The PDK used here is ASAP7 with modified .lib files: the timing, capacitance and power values were changed, while the .lef, .gds and wire RC files are unchanged. All results below are for the modified .lib, and differ from what the original PDK gives.

`config.mk`:
```
export PLATFORM = asap7
export DESIGN_NAME = cache_arbiter
export DESIGN_NICKNAME = d
export VERILOG_FILES = /design/src/rtl/cache_arbiter.sv
export SDC_FILE = /design/constraint.sdc
export NUM_CORES = 1
export LEC_CHECK = 0
export BC_NLDM_LIB_FILES = /design/modified/asap7sc7p5t_AO_RVT_FF_nldm_211120.lib /design/modified/asap7sc7p5t_INVBUF_RVT_FF_nldm_220122.lib /design/modified/asap7sc7p5t_OA_RVT_FF_nldm_211120.lib /design/modified/asap7sc7p5t_SIMPLE_RVT_FF_nldm_211120.lib /design/modified/asap7sc7p5t_SEQ_RVT_FF_nldm_220123.lib
export BUFFER_PORTS_ARGS = -buffer_cell BUFx2_ASAP7_75t_R
export CAP_MARGIN = 20
export CORE_AREA = 1 1 46.2 46.4
export CORNER = BC
export CTS_BUF_LIST = BUFx8_ASAP7_75t_R
export DETAILED_ROUTE_END_ITERATION = 10
export DIE_AREA = 0 0 47.2 47.4
export GPL_TIMING_DRIVEN = 0
export SYNTH_ARGS = -nofsm -noshare
export SYNTH_HDL_FRONTEND = slang
export SYNTH_SLANG_ARGS = --single-unit
```
`constraint.sdc`:
```
# times in ps, capacitances in fF
create_clock -name clk -period 220 [get_ports clk]
set_input_delay 44 -clock clk [delete_from_list [all_inputs] [get_ports clk]]
set_output_delay 44 -clock clk [all_outputs]
set_load 5 [all_outputs]
```
`src/rtl/cache_arbiter.sv`:
```
`default_nettype none
// ============================================================================
// Module   : cache_arbiter
// Brief    : Round-robin arbiter sharing one line-sized memory port between
//            the I-cache and the D-cache.
// Revision : 1.0 - initial release
// ============================================================================
module cache_arbiter #(
  parameter int ADDR_WIDTH = 32,
  parameter int LINE_WIDTH = 256
) (
  input  logic                  clk,
  input  logic                  rst,
  input  logic                  icache_read,
  input  logic [ADDR_WIDTH-1:0] icache_address,
  output logic [LINE_WIDTH-1:0] icache_rdata,
  output logic                  icache_resp,
  input  logic                  dcache_read,
  input  logic                  dcache_write,
  input  logic [ADDR_WIDTH-1:0] dcache_address,
  input  logic [LINE_WIDTH-1:0] dcache_wdata,
  output logic [LINE_WIDTH-1:0] dcache_rdata,
  output logic                  dcache_resp,
  output logic                  pmem_read,
  output logic                  pmem_write,
  output logic [ADDR_WIDTH-1:0] pmem_address,
  output logic [LINE_WIDTH-1:0] pmem_wdata,
  input  logic [LINE_WIDTH-1:0] pmem_rdata,
  input  logic                  pmem_resp,
  output logic                  proto_err
);

  typedef enum logic [1:0] {
    IDLE    = 2'd0,
    GRANT_I = 2'd1,
    GRANT_D = 2'd2,
    DONE    = 2'd3
  } state_t;

  state_t                  r_state;
  state_t                  w_next;
  logic                    r_last_grant;
  logic                    r_we;
  logic                    r_proto_err;
  logic [ADDR_WIDTH-1:0]   r_addr;
  logic [LINE_WIDTH-1:0]   r_wdata;
  logic                    w_i_req;
  logic                    w_d_req;
  logic                    w_grant_i;
  logic                    w_grant_d;

  assign w_i_req = icache_read;
  assign w_d_req = dcache_read | dcache_write;

  // On a tie D wins unless it was the last side served, so ties alternate.
  always_comb begin
    w_next    = r_state;
    w_grant_i = 1'b0;
    w_grant_d = 1'b0;
    case (r_state)
      IDLE: begin
        if (w_d_req && (!w_i_req || !r_last_grant)) begin
          w_grant_d = 1'b1;
          w_next    = GRANT_D;
        end else if (w_i_req) begin
          w_grant_i = 1'b1;
          w_next    = GRANT_I;
        end
      end
      GRANT_I: if (pmem_resp) w_next = DONE;
      GRANT_D: if (pmem_resp) w_next = DONE;
      DONE:    w_next = IDLE;
      default: w_next = IDLE;
    endcase
  end

  always_ff @(posedge clk or negedge rst) begin
    if (!rst) begin
      r_state <= IDLE;
    end else begin
      r_state <= w_next;
    end
  end

  always_ff @(posedge clk or negedge rst) begin
    if (!rst) begin
      r_last_grant <= 1'b0;
      r_we         <= 1'b0;
      r_addr       <= '0;
      r_wdata      <= '0;
      r_proto_err  <= 1'b0;
    end else begin
      if (w_grant_i) begin
        r_addr       <= icache_address;
        r_last_grant <= 1'b0;
      end else if (w_grant_d) begin
        r_addr       <= dcache_address;
        r_wdata      <= dcache_wdata;
        r_we         <= dcache_write;
        r_last_grant <= 1'b1;
      end
      if (pmem_resp && (r_state == IDLE || r_state == DONE)) begin
        r_proto_err <= 1'b1;
      end
    end
  end

  // Strobes come straight from registered state so they cannot glitch.
  assign pmem_read    = (r_state == GRANT_I) || ((r_state == GRANT_D) && !r_we);
  assign pmem_write   = (r_state == GRANT_D) && r_we;
  assign pmem_address = r_addr;
  assign pmem_wdata   = r_wdata;
  assign icache_resp  = (r_state == GRANT_I) && pmem_resp;
  assign dcache_resp  = (r_state == GRANT_D) && pmem_resp;
  assign icache_rdata = pmem_rdata;
  assign dcache_rdata = pmem_rdata;
  assign proto_err    = r_proto_err;

endmodule
`default_nettype wire

```
`asap7_excerpts/config.mk`:
```
# Some lines of asap7/config.mk
# The design's config.mk overrides what is set with ?=.
export DONT_USE_CELLS          = *x1p*_ASAP7* *xp*_ASAP7*
export DONT_USE_CELLS          += SDF* ICG*
export IO_PLACER_H             ?= M4
export IO_PLACER_V             ?= M5
export MIN_ROUTING_LAYER       ?= M2
export MIN_CLK_ROUTING_LAYER   ?= M4
export MAX_ROUTING_LAYER       ?= M7
```
`asap7_excerpts/tech.lef`:
```
# Some lines of asap7/lef/asap7_tech_1x_201209.lef
LAYER M2
  TYPE ROUTING ;
  DIRECTION HORIZONTAL ;
  WIDTH 0.018 ;
  PITCH 0.045 0.036 ;
END M2
LAYER M3
  TYPE ROUTING ;
  DIRECTION VERTICAL ;
  PITCH 0.036 ;
  WIDTH 0.018 ;
END M3
LAYER M4
  TYPE ROUTING ;
  DIRECTION HORIZONTAL ;
  PITCH 0.048 ;
  WIDTH 0.024 ;
END M4
LAYER M5
  TYPE ROUTING ;
  DIRECTION VERTICAL ;
  PITCH 0.048 ;
  WIDTH 0.024 ;
END M5
LAYER M6
  TYPE ROUTING ;
  DIRECTION HORIZONTAL ;
  PITCH 0.064 ;
  WIDTH 0.032 ;
END M6
LAYER M7
  TYPE ROUTING ;
  DIRECTION VERTICAL ;
  PITCH 0.064 ;
  WIDTH 0.032 ;
  TYPE ROUTING ;
  DIRECTION VERTICAL ;
END M7
# Some lines of asap7/lef/asap7sc7p5t_28_R_1x_220121a.lef
SITE asap7sc7p5t
  CLASS CORE ;
  SIZE 0.054 BY 0.270 ;
END asap7sc7p5t
```
`asap7_excerpts/setRC.tcl`:
```
# Some lines of asap7/setRC.tcl
# kohm/um and fF/um, for estimates until the routed wires are extracted.
set_layer_rc -layer M2 -resistance 4.62311E-02 -capacitance 1.84542E-01
set_layer_rc -layer M3 -resistance 3.63251E-02 -capacitance 1.53955E-01
set_layer_rc -layer M4 -resistance 2.03083E-02 -capacitance 1.89434E-01
set_layer_rc -layer M5 -resistance 1.93005E-02 -capacitance 1.71593E-01
set_layer_rc -layer M6 -resistance 1.18619E-02 -capacitance 1.76146E-01
set_layer_rc -layer M7 -resistance 1.25311E-02 -capacitance 1.47030E-01
set_wire_rc -signal -resistance 3.23151E-02 -capacitance 1.73323E-01
set_wire_rc -clock -resistance 5.13971E-02 -capacitance 1.44549E-01
```
`asap7_excerpts/modified/cells.lib`:
```
/* modified .lib: these are not the original PDK's values */
/* An excerpt, not the whole library; the values are the modified ones that the flow read. It holds,
   for a selection of cell families, the type with the most instances after synthesis of the first
   run. Some cells of the worst setup path after synthesis of the first run are included. Delay
   tables are given for some arcs of that path, cut to the rows and columns near its slews and
   loads. Where several tables fit an arc's edges, the slowest sets its delay; tables that set no
   delay on this path are left out. The other tables are samples, cut to their first index points.
   All files have the units and conditions of the first. Everything else is left out. */
/* /design/modified/asap7sc7p5t_AO_RVT_FF_nldm_211120.lib (modified) */
library (asap7sc7p5t_AO_RVT_FF_nldm_211120) {
  delay_model : table_lookup;
  capacitive_load_unit (1,ff);
  leakage_power_unit : "1pW";
  time_unit : "1ps";
  voltage_unit : "1V";
  nom_voltage : 0.77;
  lu_table_template (delay_template_7x7_x1) {
    variable_1 : input_net_transition;
    variable_2 : total_output_net_capacitance;
  }
  cell (AO21x1_ASAP7_75t_R) {
    area : 0.08748;
    leakage_power () {
      value : 146.807;
    }
    pin (Y) {
      direction : output;
      function : "(A1 * A2) + (B)";
    }
    pin (A1) {
      direction : input;
      capacitance : 0.830811;
    }
    pin (A2) {
      direction : input;
      capacitance : 0.849792;
    }
    pin (B) {
      direction : input;
      capacitance : 0.85018;
    }
  }
  cell (AO21x2_ASAP7_75t_R) {
    area : 0.10206;
    pin (Y) {
      direction : output;
      function : "(A1 * A2) + (B)";
      timing () {
        related_pin : "B";
        timing_sense : positive_unate;
        timing_type : combinational;
        when : "(!A1 * A2)";
        cell_fall (delay_template_7x7_x1) {
          index_1 ("5, 10");
          index_2 ("1.44, 2.88");
          values ( \
            "24.1774, 27.4805", \
            "25.6763, 28.9908" \
          );
        }
      }
    }
    pin (A1) {
      direction : input;
      capacitance : 0.830311;
    }
    pin (A2) {
      direction : input;
      capacitance : 0.851648;
    }
    pin (B) {
      direction : input;
      capacitance : 0.851987;
    }
  }
}
/* /design/modified/asap7sc7p5t_INVBUF_RVT_FF_nldm_220122.lib (modified) */
library (asap7sc7p5t_INVBUF_RVT_FF_nldm_211120) {
  lu_table_template (delay_template_7x7_x1) {
    variable_1 : input_net_transition;
    variable_2 : total_output_net_capacitance;
  }
  power_lut_template (power_template_7x7_x1) {
    variable_1 : input_transition_time;
    variable_2 : total_output_net_capacitance;
  }
  cell (BUFx12f_ASAP7_75t_R) {
    area : 0.26244;
    pin (Y) {
      direction : output;
      function : "A";
      timing () {
        related_pin : "A";
        timing_sense : positive_unate;
        timing_type : combinational;
        cell_fall (delay_template_7x7_x1) {
          index_1 ("5, 10, 20, 40");
          index_2 ("5.76, 11.52, 23.04");
          values ( \
            "13.7222, 15.6788, 18.9431", \
            "15.5174, 17.4754, 20.7645", \
            "18.8885, 20.8616, 24.1702", \
            "23.7712, 25.8455, 29.2636" \
          );
        }
      }
    }
    pin (A) {
      direction : input;
      capacitance : 3.22617;
    }
  }
  cell (BUFx2_ASAP7_75t_R) {
    area : 0.0729;
    leakage_power () {
      value : 198.311;
    }
    pin (Y) {
      direction : output;
      function : "A";
      internal_power () {
        related_pin : "A";
        rise_power (power_template_7x7_x1) {
          index_1 ("5, 10, 20");
          index_2 ("1.44, 2.88, 5.76");
          values ( \
            "0.295152, 0.308622, 0.322918", \
            "0.286318, 0.298046, 0.311656", \
            "0.278816, 0.287011, 0.294301" \
          );
        }
      }
    }
    pin (A) {
      direction : input;
      capacitance : 0.715532;
    }
  }
  cell (INVx1_ASAP7_75t_R) {
    area : 0.04374;
    leakage_power () {
      value : 60.34;
    }
    pin (Y) {
      direction : output;
      function : "!A";
      timing () {
        related_pin : "A";
        timing_sense : negative_unate;
        timing_type : combinational;
        cell_rise (delay_template_7x7_x1) {
          index_1 ("5, 10, 20");
          index_2 ("0.72, 1.44");
          values ( \
            "8.7517, 12.0794", \
            "11.2422, 14.9131", \
            "14.7668, 19.6428" \
          );
        }
      }
    }
    pin (A) {
      direction : input;
      capacitance : 0.690553;
    }
  }
}
/* /design/modified/asap7sc7p5t_OA_RVT_FF_nldm_211120.lib (modified) */
library (asap7sc7p5t_OA_RVT_FF_nldm_211120) {
  lu_table_template (delay_template_7x7_x1) {
    variable_1 : input_net_transition;
    variable_2 : total_output_net_capacitance;
  }
  cell (OA211x2_ASAP7_75t_R) {
    area : 0.11664;
    leakage_power () {
      value : 197.766;
    }
    pin (Y) {
      direction : output;
      function : "(A1 * B * C) + (A2 * B * C)";
      timing () {
        related_pin : "B";
        timing_sense : positive_unate;
        timing_type : combinational;
        when : "(A1 * A2 * C)";
        cell_fall (delay_template_7x7_x1) {
          index_1 ("5, 10, 20");
          index_2 ("1.44, 2.88, 5.76");
          values ( \
            "31.4522, 34.9933, 40.6182", \
            "33.4, 36.937, 42.5749", \
            "37.2471, 40.7891, 46.4292" \
          );
        }
      }
    }
    pin (A1) {
      direction : input;
      capacitance : 0.589871;
    }
    pin (A2) {
      direction : input;
      capacitance : 0.621757;
    }
    pin (B) {
      direction : input;
      capacitance : 0.476349;
    }
    pin (C) {
      direction : input;
      capacitance : 0.487514;
    }
  }
}
/* /design/modified/asap7sc7p5t_SIMPLE_RVT_FF_nldm_211120.lib (modified) */
library (asap7sc7p5t_SIMPLE_RVT_FF_nldm_250407) {
  lu_table_template (delay_template_7x7) {
    variable_1 : input_net_transition;
    variable_2 : total_output_net_capacitance;
  }
  power_lut_template (power_template_7x7) {
    variable_1 : input_transition_time;
    variable_2 : total_output_net_capacitance;
  }
  cell (AND2x2_ASAP7_75t_R) {
    area : 0.08748;
    cell_leakage_power : 150.793;
    leakage_power () {
      value : 150.793;
    }
    pin (Y) {
      direction : output;
      function : "(A * B)";
      internal_power () {
        related_pin : "B";
        rise_power (power_template_7x7) {
          index_1 ("5, 10, 20");
          index_2 ("1.44, 2.88");
          values ( \
            "0.577474, 0.596758", \
            "0.568742, 0.585598", \
            "0.557753, 0.568179" \
          );
        }
      }
    }
    pin (A) {
      direction : input;
      capacitance : 0.752151;
    }
    pin (B) {
      direction : input;
      capacitance : 0.767425;
    }
  }
  cell (AND2x4_ASAP7_75t_R) {
    area : 0.1458;
    pin (Y) {
      direction : output;
      function : "(A * B)";
      timing () {
        related_pin : "A";
        timing_sense : positive_unate;
        timing_type : combinational;
        cell_fall (delay_template_7x7) {
          index_1 ("10, 20, 40");
          index_2 ("2.88, 5.76");
          values ( \
            "14.3734, 16.3818", \
            "17.3463, 19.3531", \
            "21.9466, 24.0453" \
          );
        }
      }
    }
    pin (A) {
      direction : input;
      capacitance : 1.50063;
    }
    pin (B) {
      direction : input;
      capacitance : 1.44611;
    }
  }
  cell (NAND2x1_ASAP7_75t_R) {
    area : 0.08748;
    cell_leakage_power : 84.7064;
    leakage_power () {
      value : 84.7064;
    }
    pin (Y) {
      direction : output;
      function : "(!A) + (!B)";
      timing () {
        related_pin : "A";
        timing_sense : negative_unate;
        timing_type : combinational;
        cell_rise (delay_template_7x7) {
          index_1 ("5, 10");
          index_2 ("0.72, 1.44");
          values ( \
            "11.1671, 14.0504", \
            "13.5273, 16.4278" \
          );
        }
      }
    }
    pin (A) {
      direction : input;
      capacitance : 0.981872;
    }
    pin (B) {
      direction : input;
      capacitance : 0.9833;
    }
  }
  cell (NOR2x1_ASAP7_75t_R) {
    area : 0.08748;
    cell_leakage_power : 64.2221;
    leakage_power () {
      value : 64.2221;
    }
    pin (Y) {
      direction : output;
      function : "(!A * !B)";
      timing () {
        related_pin : "A";
        timing_sense : negative_unate;
        timing_type : combinational;
        cell_rise (delay_template_7x7) {
          index_1 ("5, 10, 20");
          index_2 ("0.72, 1.44");
          values ( \
            "10.5026, 13.4267", \
            "12.3891, 15.4065", \
            "14.8195, 18.4171" \
          );
        }
      }
    }
    pin (A) {
      direction : input;
      capacitance : 1.18749;
    }
    pin (B) {
      direction : input;
      capacitance : 1.20357;
    }
  }
  cell (OR2x2_ASAP7_75t_R) {
    area : 0.08748;
    cell_leakage_power : 120.683;
    leakage_power () {
      value : 120.683;
    }
    pin (Y) {
      direction : output;
      function : "(A) + (B)";
      timing () {
        related_pin : "A";
        timing_sense : positive_unate;
        timing_type : combinational;
        cell_rise (delay_template_7x7) {
          index_1 ("5, 10");
          index_2 ("1.44, 2.88, 5.76");
          values ( \
            "18.1403, 21.1315, 26.4047", \
            "20.1224, 23.1059, 28.3888" \
          );
        }
      }
    }
    pin (A) {
      direction : input;
      capacitance : 0.533931;
    }
    pin (B) {
      direction : input;
      capacitance : 0.531999;
    }
  }
  cell (TIEHIx1_ASAP7_75t_R) {
    area : 0.04374;
    cell_leakage_power : 1.63456;
    leakage_power () {
      value : 1.63456;
    }
    pin (H) {
      direction : output;
      function : "1";
    }
  }
  cell (XNOR2x2_ASAP7_75t_R) {
    area : 0.16038;
    cell_leakage_power : 333.428;
    leakage_power () {
      value : 333.428;
    }
    pin (Y) {
      direction : output;
      function : "(A * B) + (!A * !B)";
      timing () {
        related_pin : "A";
        timing_sense : non_unate;
        timing_type : combinational;
        cell_rise (delay_template_7x7) {
          index_1 ("5, 10, 20");
          index_2 ("1.44, 2.88, 5.76");
          values ( \
            "20.9427, 23.2327, 27.3442", \
            "22.1096, 24.4051, 28.5125", \
            "24.152, 26.4446, 30.5626" \
          );
        }
      }
    }
    pin (A) {
      direction : input;
      capacitance : 1.13635;
    }
    pin (B) {
      direction : input;
      capacitance : 1.06506;
    }
  }
}
/* /design/modified/asap7sc7p5t_SEQ_RVT_FF_nldm_220123.lib (modified) */
library (asap7sc7p5t_SEQ_RVT_FF_nldm_220123) {
  lu_table_template (delay_template_7x7) {
    variable_1 : input_net_transition;
    variable_2 : total_output_net_capacitance;
  }
  power_lut_template (passive_power_template_7x1) {
    variable_1 : input_transition_time;
  }
  cell (DFFASRHQNx1_ASAP7_75t_R) {
    area : 0.37908;
    leakage_power () {
      value : 266.939;
    }
    pin (QN) {
      direction : output;
      function : "IQN";
      timing () {
        related_pin : "CLK";
        timing_sense : non_unate;
        timing_type : rising_edge;
        cell_fall (delay_template_7x7) {
          index_1 ("5, 10");
          index_2 ("1.44, 2.88, 5.76");
          values ( \
            "44.4848, 51.4323, 62.0289", \
            "46.1757, 53.124, 63.7174" \
          );
        }
      }
    }
    pin (CLK) {
      direction : input;
      capacitance : 0.508184;
      internal_power () {
        when : "(!D * !RESETN * !SETN * !QN)";
        rise_power (passive_power_template_7x1) {
          index_1 ("5, 10, 20");
          values ( \
            "0.45492, 0.448338, 0.441962" \
          );
        }
      }
    }
    pin (D) {
      direction : input;
      capacitance : 0.629663;
    }
    pin (RESETN) {
      direction : input;
      capacitance : 0.810938;
    }
    pin (SETN) {
      direction : input;
      capacitance : 1.1761;
    }
    ff (IQN,IQNN) {
      clear : "!SETN";
      clocked_on : "CLK";
      next_state : "!D";
      preset : "!RESETN";
    }
  }
}
```
Results with the modified .lib:
# Use of the excerpt's cells after synthesis of the first run
# lib_cell n total_area_um2
set synth_cells_by_type {}
lappend synth_cells_by_type {BUFx2 550 40.095}
lappend synth_cells_by_type {INVx1 294 12.860}
lappend synth_cells_by_type {DFFASRHQNx1 293 111.070}
lappend synth_cells_by_type {AND2x2 258 22.570}
lappend synth_cells_by_type {AO21x1 181 15.834}
lappend synth_cells_by_type {AO21x2 80 8.165}
lappend synth_cells_by_type {BUFx12f 5 1.312}
lappend synth_cells_by_type {OA211x2 3 0.350}
lappend synth_cells_by_type {NAND2x1 2 0.175}
lappend synth_cells_by_type {OR2x2 2 0.175}
lappend synth_cells_by_type {XNOR2x2 1 0.160}
lappend synth_cells_by_type {AND2x4 1 0.146}
lappend synth_cells_by_type {NOR2x1 1 0.087}
lappend synth_cells_by_type {TIEHIx1 1 0.044}
lappend synth_cells_by_type {{other types (7)} 66 9.944}
lappend synth_cells_by_type {total 1738 222.987}

# Worst setup path after synthesis of the first run, arc by arc
# No wires, ideal clock.
dict set report synth_path_start {
  kind {reg2reg}
  launch_clock_arrival_ps 0.0
}
# lib_cell arc edge_in_out in_slew_ps load_fF cell_delay_ps out_arrival_ps
set synth_path_arcs {}
lappend synth_path_arcs {DFFASRHQNx1 {CLK to QN} {rise to fall} 0.0 1.65 43.8 43.8}
lappend synth_path_arcs {BUFx6f {A to Y} {fall to fall} 22.2 7.15 21.5 65.3}
lappend synth_path_arcs {AND2x4 {A to Y} {fall to fall} 11.1 3.64 15.2 80.6}
lappend synth_path_arcs {OA211x2 {B to Y} {fall to fall} 7.3 1.65 32.8 113.4}
lappend synth_path_arcs {BUFx6f {A to Y} {fall to fall} 14.5 13.09 22.2 135.6}
lappend synth_path_arcs {BUFx12f {A to Y} {fall to fall} 16.4 19.63 22.0 157.5}
lappend synth_path_arcs {BUFx6f {A to Y} {fall to fall} 15.2 7.67 19.6 177.1}
lappend synth_path_arcs {AND2x2 {B to Y} {fall to fall} 11.3 0.85 13.6 190.7}
lappend synth_path_arcs {AO21x2 {B to Y} {fall to fall} 5.3 0.63 22.4 213.1}
dict set report synth_path_end {
  arrival_ps 213.1
  required_ps 213.2
  path_slack_ps 0.1
}

Results with the modified .lib:
==> impl_metrics.py, run 1 <==
metrics = {
    "cts": {
        "clkTransAtPathRegs_ps": 15,
        "clk-insertion-delay-late_ps": 78,
        "numCtsBuffers": 35,
        "clockBufferDepth": 3,
        "cts.sinks": 293,
        "cts_tree": "done",
        "cts_root_buf": "BUFx8",
        "h-tree-depth": 2,
    },
    "sta": {
        "relSlewSlack": 0.0764,
        "drv_slew": 0,
        "worst_slew_pin_slew_ps": 296,
        "whs_ps": 9.60,
        "clock.fmax_mhz": 3670,
        "fin_setup_tns_ps": -11647,
        "fin_crit_sh": 1.24,
        "worst_clock_skew_ps": 3.92,
        "min_period_ps": 272,
        "finalHoldViolCount": 0,
        "worst_slack_ps": -52.5,
        "grt_setup_unrepaired": "yes",
        "setup_violations": 293,
    },
    "power_and_ir_drop": {
        "ir_drop_mv": 9.30,
        "seqPwrFrac": 0.262,
        "leakage_uw": 0.542,
        "clkPwrFrac": 0.112,
        "switchingPower_uw": 6920,
        "p_int_uw": 12200,
        "pwr-share-comb": 0.626,
        "swShare": 0.363,
        "p_per_area_nw_per_um2": 42200,
        "p_total_uw": 19100,
    },
    "global_route": {
        "first_global_vias": 24400,
        "grt_pass1_wl_mm": 19.5,
        "grtUsageTotal": 0.0777,
        "grt_max_degree": 93,
        "globalRouteOverflowTotal": 0,
    },
    "critical_path": {
        "worstSetupPathType": "reg -> reg",
        "worstSetupEndpointType": "flip-flop",
        "crit_fanout": 6,
        "reg2reg_depth": 9,
        "worstPathArrival_ps": 345,
        "cp-start-kind": "flip-flop",
        "r2r_slack_ps": -52,
        "crit_required_ps": 293,
        "r2r-end": "pmem_wdata[86]$_DFFE_PN0P_",
        "rr_startpoint": "r_state[1]$_DFFE_PN0P_",
    },
    "synthesis": {
        "synthArstFlopShare": 1.00,
        "synthDistinctLibCells": 21,
        "ys_seq_area_frac": 0.498,
        "ys.flop_type": "DFFASRHQNx1",
        "yosysWarnings": 1,
        "synthCells": 1738,
        "avgSynthCellArea_um2": 0.128,
        "synth-seq-cells": 293,
        "syn_area_um2": 223,
    },
    "layout": {
        "fillers": 7972,
        "fin_util": 0.222,
        "fin_nets": 4687,
        "layout-drive-gt1-share": 0.812,
        "area_growth_syn_to_layout_pct": 103,
        "n_antenna_cell": 0,
    },
    "floorplan": {
        "fp.coreArea_um2": 2040,
        "rows": 167,
        "io-pin-count": 1387,
        "dieHeight_um": 47.4,
        "die_w_um": 47.2,
        "start_util": 0.110,
        "dieArea_um2": 2240,
    },
    "status": {
        "status": "complete, but fails checks",
        "violations": "negative setup slack",
    },
    "min_path": {
        "min_path_type": "in -> reg",
        "hold_depth": 4,
        "min_to": "pmem_wdata[47]$_DFFE_PN0P_",
        "hold_path.startpoint": "dcache_wdata[47]",
    },
    "routing": {
        "dr.pass1.iters": 4,
        "drtAntennaViolNets": 0,
        "drtIter0Drc": 357,
        "routed-via-count": 26100,
        "drc": 0,
        "finalWirelength_mm": 15.3,
        "wl_per_cell_um": 3.37,
        "avgViaCountPerCell": 5.74,
    },
    "run": {
        "drv_cap": 0,
    },
    "placement": {
        "place_congestion": 0.618,
        "portBuffers": 1130,
        "place_hpwl_mm": 12.4,
    },
}
==> logic make-up after synthesis <==
family	count (synthesis)	share of synthesized area
other	1	0.000196
AOI/OAI and AO/OA	298	0.135
xor gates and xnor gates	1	0.000719
and+or+nand+nor	270	0.106
DFF	293	0.498
buffers and inverters	875	0.259
==> state kept, by name, indices dropped and copies added, names as in the netlist <==
signal        flops
pmem_wdata      256
proto_err         1
r_state           2
r_we              1
pmem_address     32
r_last_grant      1
==> cell usage after synthesis, types with 2 or more instances <==
cell type / instances / area, um2
BUFx2: 550 / 40.1
AO21x2: 80 / 8.16
DFFASRHQNx1: 293 / 111
BUFx12f: 5 / 1.31
OR2x2: 2 / 0.175
AO21x1: 181 / 15.8
AO222x2: 32 / 5.60
NAND2x1: 2 / 0.175
BUFx6f: 22 / 3.21
BUFx3: 4 / 0.350
OA211x2: 3 / 0.350
AND2x2: 258 / 22.6
OA21x2: 2 / 0.204
INVx1: 294 / 12.9
AND3x1: 4 / 0.350
==> area by class of cell <==
type                    count  area [um2]  share of cell area
repair buffers           2046         174               0.384
plain buffers             573        46.9               0.104
clock buffers              46        8.05              0.0178
clock inverters            14        1.53             0.00339
multi-input cells         569        68.5               0.152
tie cells                 293        12.8              0.0284
inverters                 294        17.2              0.0380
flip-flops and latches    293         111               0.246
well taps                 418        12.2              0.0270
==> critical path, stage by stage, from the launching register on <==
cell         delay, ps
DFFASRHQNx1         49
BUFx6f              22
AND2x4              15
OA211x2             33
BUFx6f              19
BUFx12f             22
BUFx12f             25
BUFx12f             22
AND2x4              12
AO21x1              20
==> power groups by stage <==
stage	clock network (uW)	registers, uW	logic [uW]
floorplan	0	4810	5110
global placement	0	4890	7860
detailed placement	0	4840	7890
CTS	2170	4990	11300
global route	2250	5040	12400
finish	2130	5000	11900
==> layout by cell type (no fill, tap or decap) <==
cell type	n
BUFx16f	1
INVx3	2
OA21x2	2
BUFx12f	74
AND3x1	3
AO21x1	180
INVx1	5
CKINVDCx5p33	2
OR3x1	1
NOR2x1	1
DFFASRHQNx1	293
BUFx3	441
INVx4	6
INVx2	291
XNOR2x2	1
BUFx4f	2
INVx5	2
BUFx6f	99
BUFx24	4
NAND2x1	2
AND3x4	1
AO222x2	32
AND2x4	246
BUFx8	47
NAND2x2	1
OR2x2	2
OA211x2	3
BUFx2	1997
TIEHIx1	293
AO21x2	81
AND2x2	13
==> metal layers <==
layer  vias up  global-route usage  share of wire  routed length [um]
M7           -            0.000441         0.0012                  18
M6           8             0.00352         0.0051                  78
M5          28              0.0359          0.083                1270
M4         908              0.0753           0.21                3210
M3        2756               0.141           0.42                6410
M2       13200               0.133           0.28                4330
M1        9202                   -              -                   -
==> how the worst max path moves through the flow <==
stage,start,end,cells after the start
floorplan,r_state[1]$_DFFE_PN0P_,pmem_wdata[167]$_DFFE_PN0P_,8
global placement,rst,pmem_wdata[102]$_DFFE_PN0P_,1
detailed placement,icache_read,pmem_wdata[96]$_DFFE_PN0P_,7
CTS,r_state[1]$_DFFE_PN0P_,pmem_read,5
global route,r_state[1]$_DFFE_PN0P_,pmem_wdata[90]$_DFFE_PN0P_,9
finish,r_state[1]$_DFFE_PN0P_,pmem_wdata[86]$_DFFE_PN0P_,9
==> what timing repair did <==
action                                  CTS  global route
resized for setup                      1082            80
endpoints found under the hold margin   352             0
gates cloned                             30             3
setup endpoints to repair               573           582
setup buffers                           150           106
pin swaps                                 1             8
hold buffers                            631             0
==> metrics by stage <==
| stage | cells | worst slack, ps | area [um2] |
|---|---|---|---|
| finish | 4546 | -52.5 | 452 |
| global route | 4546 | -64.6 | 452 |
| CTS | 4449 | -48.7 | 439 |
| detailed placement | 3581 | -79.0 | 332 |
| global placement | 3578 | -331 | 330 |
| floorplan | 2030 | 0.129 | 236 |
Power figures use the tool's default switching activity.
==> run 2: changes to the inputs <==
--- a/config.mk
+++ b/config.mk
@@ -8,11 +8,11 @@
 export BC_NLDM_LIB_FILES = /design/modified/asap7sc7p5t_AO_RVT_FF_nldm_211120.lib /design/modified/asap7sc7p5t_INVBUF_RVT_FF_nldm_220122.lib /design/modified/asap7sc7p5t_OA_RVT_FF_nldm_211120.lib /design/modified/asap7sc7p5t_SIMPLE_RVT_FF_nldm_211120.lib /design/modified/asap7sc7p5t_SEQ_RVT_FF_nldm_220123.lib
 export BUFFER_PORTS_ARGS = -buffer_cell BUFx2_ASAP7_75t_R
 export CAP_MARGIN = 20
-export CORE_AREA = 1 1 46.2 46.4
+export CORE_AREA = 1 1 47 47.2
 export CORNER = BC
 export CTS_BUF_LIST = BUFx8_ASAP7_75t_R
 export DETAILED_ROUTE_END_ITERATION = 10
-export DIE_AREA = 0 0 47.2 47.4
+export DIE_AREA = 0 0 48 48.2
 export GPL_TIMING_DRIVEN = 0
 export SYNTH_ARGS = -nofsm -noshare
 export SYNTH_HDL_FRONTEND = slang
Results with the modified .lib:
==> impl_metrics.py, run 2 (synthesized netlist as in run 1, its figures left out) <==
metrics = {
    "sta": {
        "finalHoldViolCount": 0,
        "clock.fmax_mhz": 3610,
        "worst_clock_skew_ps": 6.88,
        "drv_slew": 0,
        "setup_violations": 304,
        "relSlewSlack": 0.214,
        "fin_crit_sh": 1.26,
        "grt_setup_unrepaired": "yes",
        "whs_ps": 11.0,
        "min_period_ps": 277,
        "worst_slack_ps": -56.9,
        "worst_slew_pin_slew_ps": 251,
    },
    "global_route": {
        "grt_pass1_wl_mm": 19.6,
        "grt_max_degree": 91,
        "grtUsageTotal": 0.0762,
        "first_global_vias": 24500,
        "globalRouteOverflowTotal": 0,
    },
    "routing": {
        "finalWirelength_mm": 15.4,
        "routed-via-count": 25900,
        "dr.pass1.iters": 4,
        "wl_per_cell_um": 3.42,
        "drtIter0Drc": 333,
        "m2_length_mm": 4.48,
        "wl_m4_mm": 3.10,
        "drtAntennaViolNets": 0,
        "drc": 0,
        "avgViaCountPerCell": 5.77,
        "wl_m3_mm": 6.49,
    },
    "power_and_ir_drop": {
        "p_per_area_nw_per_um2": 41900,
        "ir_drop_mv": 9.29,
        "leakage_uw": 0.494,
    },
    "layout": {
        "area_growth_syn_to_layout_pct": 93.8,
        "layout_common_cells": "2043 x BUFx2, 316 x BUFx3, 293 x DFFASRHQNx1, 293 x TIEHIx1, 268 x INVx2",
        "fillers": 8409,
        "final_common_cell": "BUFx2",
        "largest_reg_flops": 256,
        "layout-drive-gt1-share": 0.802,
        "n_antenna_cell": 0,
        "fin_nets": 4619,
        "fin_area_um2": 432,
    },
    "floorplan": {
        "io-pin-count": 1387,
        "start_util": 0.106,
        "rows": 170,
        "fp.coreArea_um2": 2110,
        "dieArea_um2": 2310,
        "die_w_um": 48,
        "dieHeight_um": 48.2,
    },
    "status": {
        "violations": "negative setup slack",
        "status": "complete, but fails checks",
    },
    "critical_path": {
        "cp-start-kind": "flip-flop",
        "reg2reg_depth": 9,
        "crit_fanout": 10,
        "r2r-end": "pmem_address[26]$_DFFE_PN0P_",
        "slowest_delay_ps": 49,
        "slowest_stage": "DFFASRHQNx1",
        "r2r_slack_ps": -57,
        "rr_startpoint": "r_state[1]$_DFFE_PN0P_",
        "worstSetupEndpointType": "flip-flop",
        "path_cells": "BUFx6f, AND2x4, OA211x2, BUFx6f, BUFx3, BUFx12f, BUFx12f, BUFx12f, AO222x2",
        "crit_required_ps": 293,
        "crit_top_cell": "BUFx12f",
        "worstSetupPathType": "reg -> reg",
        "worstPathArrival_ps": 350,
    },
    "cts": {
        "cts_tree": "done",
        "numCtsBuffers": 37,
        "cts.sinks": 293,
        "clk-insertion-delay-late_ps": 82,
        "clockBufferDepth": 3,
        "cts_root_buf": "BUFx8",
        "h-tree-depth": 2,
        "clkTransAtPathRegs_ps": 15,
    },
    "placement": {
        "place_hpwl_mm": 12.8,
        "portBuffers": 1130,
        "place_congestion": 0.612,
        "pre_cts_slack_ps": -75.3,
        "place_area_um2": 332,
    },
    "min_path": {
        "hold_path.startpoint": "dcache_wdata[222]",
        "min_path_type": "in -> reg",
        "hold_depth": 4,
        "min_to": "pmem_wdata[222]$_DFFE_PN0P_",
    },
    "run": {
        "drv_cap": 0,
    },
}
==> run 2: layout make-up <==
class                   instances  area [um2]  share of cell area
multi-input cells             569        59.1               0.137
well taps                     426        12.4              0.0287
tie cells                     293        12.8              0.0297
inverters                     294        16.9              0.0391
plain buffers                 578        47.4               0.110
clock buffers                  46        8.05              0.0186
clock inverters                22        2.65             0.00614
repair buffers               1971         162               0.374
flip-flops and latches        293         111               0.257
==> run 2: where the power goes <==
group | internal, uW | leakage, uW | switching, uW
registers | 4490 | 0.0465 | 497
clock network | 1290 | 0.0184 | 936
logic | 5580 | 0.429 | 5330
==> run 2: worst max-delay path by stage <==
stage	from	to	slack [ps]	depth (start not counted)
after CTS	r_state[1]$_DFFE_PN0P_	pmem_read	-56	5
after floorplan	r_state[1]$_DFFE_PN0P_	pmem_wdata[167]$_DFFE_PN0P_	0.1	8
final	r_state[1]$_DFFE_PN0P_	pmem_address[26]$_DFFE_PN0P_	-57	9
after global placement	rst	pmem_wdata[83]$_DFFE_PN0P_	-324	1
after global routing	r_state[1]$_DFFE_PN0P_	pmem_wdata[155]$_DFFE_PN0P_	-64	10
after detailed placement	icache_read	pmem_wdata[100]$_DFFE_PN0P_	-75	7
==> run 2: through the flow <==
| stage | TNS (ps) | util | power [uW] | cells |
|---|---|---|---|---|
| after floorplan | 0 | - | 9930 | 2030 |
| after global placement | -91365 | 0.157 | 12900 | 3586 |
| after detailed placement | -14806 | 0.157 | 12800 | 3589 |
| after CTS | -13587 | 0.204 | 18200 | 4471 |
| after global routing | -18370 | 0.205 | 18700 | 4492 |
| final | -13081 | 0.205 | 18100 | 4492 |
==> run 2: critical path: cells and delay by family (launching register included) <==
kind / cells / cell delay (ps)
buf+inv: 6 / 114
compound gates: 2 / 74
flops: 1 / 49
simple gates: 1 / 15
==> run 2: layer usage <==
metal / vias up / global-route usage
M1: 9072 / -
M6: 6 / 0.00378
M4: 879 / 0.0734
M7: - / 0
M5: 24 / 0.0317
M3: 2698 / 0.140
M2: 13200 / 0.131
==> run 2: repair_timing <==
action,in CTS,in global routing
cloned,18,1
endpoints found under the hold margin,353,0
pin swaps,2,2
setup buffers,137,24
hold buffers,660,0
gates resized for setup,893,18
endpoints found under the setup margin,582,582
==> run 3: changes to the inputs <==
--- a/config.mk
+++ b/config.mk
@@ -5,14 +5,15 @@
 export SDC_FILE = /design/constraint.sdc
 export NUM_CORES = 1
 export LEC_CHECK = 0
+export ABC_AREA = 1
 export BC_NLDM_LIB_FILES = /design/modified/asap7sc7p5t_AO_RVT_FF_nldm_211120.lib /design/modified/asap7sc7p5t_INVBUF_RVT_FF_nldm_220122.lib /design/modified/asap7sc7p5t_OA_RVT_FF_nldm_211120.lib /design/modified/asap7sc7p5t_SIMPLE_RVT_FF_nldm_211120.lib /design/modified/asap7sc7p5t_SEQ_RVT_FF_nldm_220123.lib
 export BUFFER_PORTS_ARGS = -buffer_cell BUFx2_ASAP7_75t_R
 export CAP_MARGIN = 20
-export CORE_AREA = 1 1 47 47.2
+export CORE_AREA = 1 1 46.3 46.5
 export CORNER = BC
 export CTS_BUF_LIST = BUFx8_ASAP7_75t_R
 export DETAILED_ROUTE_END_ITERATION = 10
-export DIE_AREA = 0 0 48 48.2
+export DIE_AREA = 0 0 47.3 47.5
 export GPL_TIMING_DRIVEN = 0
 export SYNTH_ARGS = -nofsm -noshare
 export SYNTH_HDL_FRONTEND = slang
Results with the modified .lib:
==> impl_metrics.py, run 3 <==
metrics = {
    "critical_path": {
        "crit_required_ps": 283,
        "worstSetupEndpointType": "flip-flop",
        "crit_top_cell": "BUFx3",
        "crit_fanout": 9,
        "r2r_slack_ps": -52,
        "worstSetupPathType": "reg -> reg",
        "slowest_delay_ps": 45,
        "slowest_stage": "DFFASRHQNx1",
        "r2r-end": "pmem_wdata[135]$_DFFE_PN0P_",
        "reg2reg_depth": 10,
        "crit_start": "r_state[1]$_DFFE_PN0P_",
        "cp-start-kind": "flip-flop",
        "path_cells": "BUFx3, BUFx3, AND2x4, AND3x4, BUFx3, BUFx6f, BUFx12f, BUFx12f, AND2x2, AO21x1",
        "worstPathArrival_ps": 335,
        "rr_startpoint": "r_state[1]$_DFFE_PN0P_",
    },
    "synthesis": {
        "synth_commonest_cells": "528 x BUFx2, 294 x INVx1, 293 x DFFASRHQNx1",
        "synth-seq-cells": 293,
        "yosysMostFrequentCell": "BUFx2",
        "avgSynthCellArea_um2": 0.125,
        "synthDistinctLibCells": 25,
        "synthCells": 1843,
        "ys.flop_type": "DFFASRHQNx1",
        "yosysWarnings": 1,
        "synth_top_area_cell": "DFFASRHQNx1",
        "syn_area_um2": 230,
        "synthArstFlopShare": 1.00,
        "synthTopCellsByArea": "DFFASRHQNx1 48%, BUFx2 17%, AND2x2 9.9%, AO21x1 9.8%, INVx1 5.6%",
        "synth_top_area_frac": 0.483,
        "ys_seq_area_frac": 0.483,
    },
    "routing": {
        "routed-via-count": 26500,
        "avgViaCountPerCell": 5.79,
        "drtIter0Drc": 360,
        "wl_per_cell_um": 3.38,
        "drtAntennaViolNets": 0,
        "drc": 0,
        "dr.pass1.iters": 4,
        "finalWirelength_mm": 15.4,
    },
    "power_and_ir_drop": {
        "ir_drop_mv": 8.88,
        "clkPwrFrac": 0.116,
        "leakage_uw": 0.538,
        "swShare": 0.373,
        "seqPwrFrac": 0.275,
        "switchingPower_uw": 6700,
        "p_per_area_nw_per_um2": 40900,
        "pwr-share-comb": 0.610,
        "p_int_uw": 11300,
    },
    "sta": {
        "worst_slack_ps": -52.4,
        "finalHoldViolCount": 0,
        "min_period_ps": 272,
        "grt_setup_unrepaired": "yes",
        "relSlewSlack": 0.194,
        "clock.fmax_mhz": 3670,
        "worst_slew_pin_slew_ps": 258,
        "setup_violations": 336,
        "worst_clock_skew_ps": 5.69,
        "drv_slew": 0,
        "whs_ps": 6.31,
        "fin_crit_sh": 1.24,
    },
    "floorplan": {
        "dieArea_um2": 2250,
        "io-pin-count": 1387,
        "start_util": 0.112,
        "dieHeight_um": 47.5,
        "rows": 168,
        "fp.coreArea_um2": 2050,
        "die_w_um": 47.3,
    },
    "min_path": {
        "min_to": "pmem_wdata[125]$_DFFE_PN0P_",
        "hold_depth": 4,
        "min_path_type": "in -> reg",
        "hold_path.startpoint": "dcache_wdata[125]",
    },
    "layout": {
        "final_common_cell": "BUFx2",
        "largest_reg_flops": 256,
        "fin_area_um2": 439,
        "fillers": 8334,
        "fin_nets": 4707,
        "area_growth_syn_to_layout_pct": 90.8,
        "layout-drive-gt1-share": 0.760,
        "layout_common_cells": "1957 x BUFx2, 364 x BUFx3, 293 x DFFASRHQNx1, 293 x TIEHIx1, 289 x INVx2",
        "n_antenna_cell": 0,
    },
    "cts": {
        "numCtsBuffers": 37,
        "clockBufferDepth": 3,
        "h-tree-depth": 2,
        "cts_root_buf": "BUFx8",
        "clk-insertion-delay-late_ps": 80,
        "clkTransAtPathRegs_ps": 16,
        "cts.sinks": 293,
        "cts_tree": "done",
    },
    "global_route": {
        "grt_max_degree": 97,
        "globalRouteOverflowTotal": 0,
        "grtUsageTotal": 0.0786,
        "first_global_vias": 24900,
        "grt_pass1_wl_mm": 19.8,
    },
    "placement": {
        "portBuffers": 1130,
        "pre_cts_slack_ps": -55.4,
        "place_congestion": 0.637,
        "place_hpwl_mm": 12.8,
        "place_area_um2": 339,
    },
    "status": {
        "status": "complete, but fails checks",
        "violations": "negative setup slack",
    },
    "run": {
        "drv_cap": 0,
    },
}
-- run 3: changes by cell type after synthesis, sizes merged, moves of 3 or more --
cell / delta
AND4: +32
AOI21: +34
BUF: +6
NAND2: +65
OAI21: +3
OA211: -3
AO222: -32
-- run 3: final cells by class --
type	instances	area, um2	share of cell area
repair buffers	1956	164	0.374
inverters	296	17.3	0.0394
well taps	421	12.3	0.0280
flip-flops and latches	293	111	0.253
clock buffers	43	7.52	0.0171
multi-input cells	666	61.0	0.139
clock inverters	21	1.94	0.00442
tie cells	293	12.8	0.0292
plain buffers	582	51.2	0.117
-- run 3: through the flow --
step / setup TNS (ps) / utilization / power [uW] / instances
after global routing: -18019 / 0.214 / 18500 / 4571
after global placement: -90946 / 0.164 / 12600 / 3686
after CTS: -13587 / 0.214 / 18100 / 4569
final: -12182 / 0.214 / 17900 / 4571
after floorplan: -76.8 / - / 9750 / 2135
after detailed placement: -13328 / 0.165 / 12500 / 3690
-- run 3: cell families after synthesis --
kind of cell,Yosys count,synth area share
flops,293,0.483
buf+inv,883,0.256
simple gates,368,0.143
compound gates,298,0.119
other cells,1,0.000190
-- run 3: worst max path at each step --
stage                     cells past startpoint  slack, ps                      endpoint
final                                        10        -52   pmem_wdata[135]$_DFFE_PN0P_
after floorplan                               7         -3  pmem_address[10]$_DFFE_PN0P_
after global routing                         10        -68    pmem_wdata[90]$_DFFE_PN0P_
after CTS                                     5        -56                     pmem_read
after global placement                        1       -350  pmem_address[13]$_DFFE_PN0P_
after detailed placement                      7        -55     pmem_wdata[6]$_DFFE_PN0P_
-- run 3: what timing repair did --
action / CTS / global route
endpoints found under the hold margin: 356 / 0
hold buffers: 601 / 0
setup buffers: 178 / 4
pin swaps: 82 / 4
setup endpoints to repair: 581 / 610
gates cloned: 39 / 1
resized for setup: 916 / 14
-- run 3: critical path: cells and delay by family, from the launching register on --
family	cells	cell delay (ps)
AND/OR/NAND/NOR	3	52
buffers and inverters	6	115
AO/OA/AOI/OAI	1	17
flip-flops	1	45
-- run 3: power groups by stage --
| stage | Clock [uW] | Sequential [uW] | Combinational (uW) |
|---|---|---|---|
| floorplan | 0 | 4760 | 5000 |
| global placement | 0 | 4840 | 7720 |
| detailed placement | 0 | 4780 | 7760 |
| CTS | 2120 | 4920 | 11000 |
| global route | 2200 | 4970 | 11300 |
| finish | 2080 | 4930 | 10900 |
-- run 3: metal layers --
metal	vias up	GRT usage	wire, um
M6	6	0.00564	114
M7	-	0	0
M1	9308	-	-
M5	16	0.0322	1160
M2	13500	0.134	4450
M4	934	0.0757	3200
M3	2742	0.145	6510
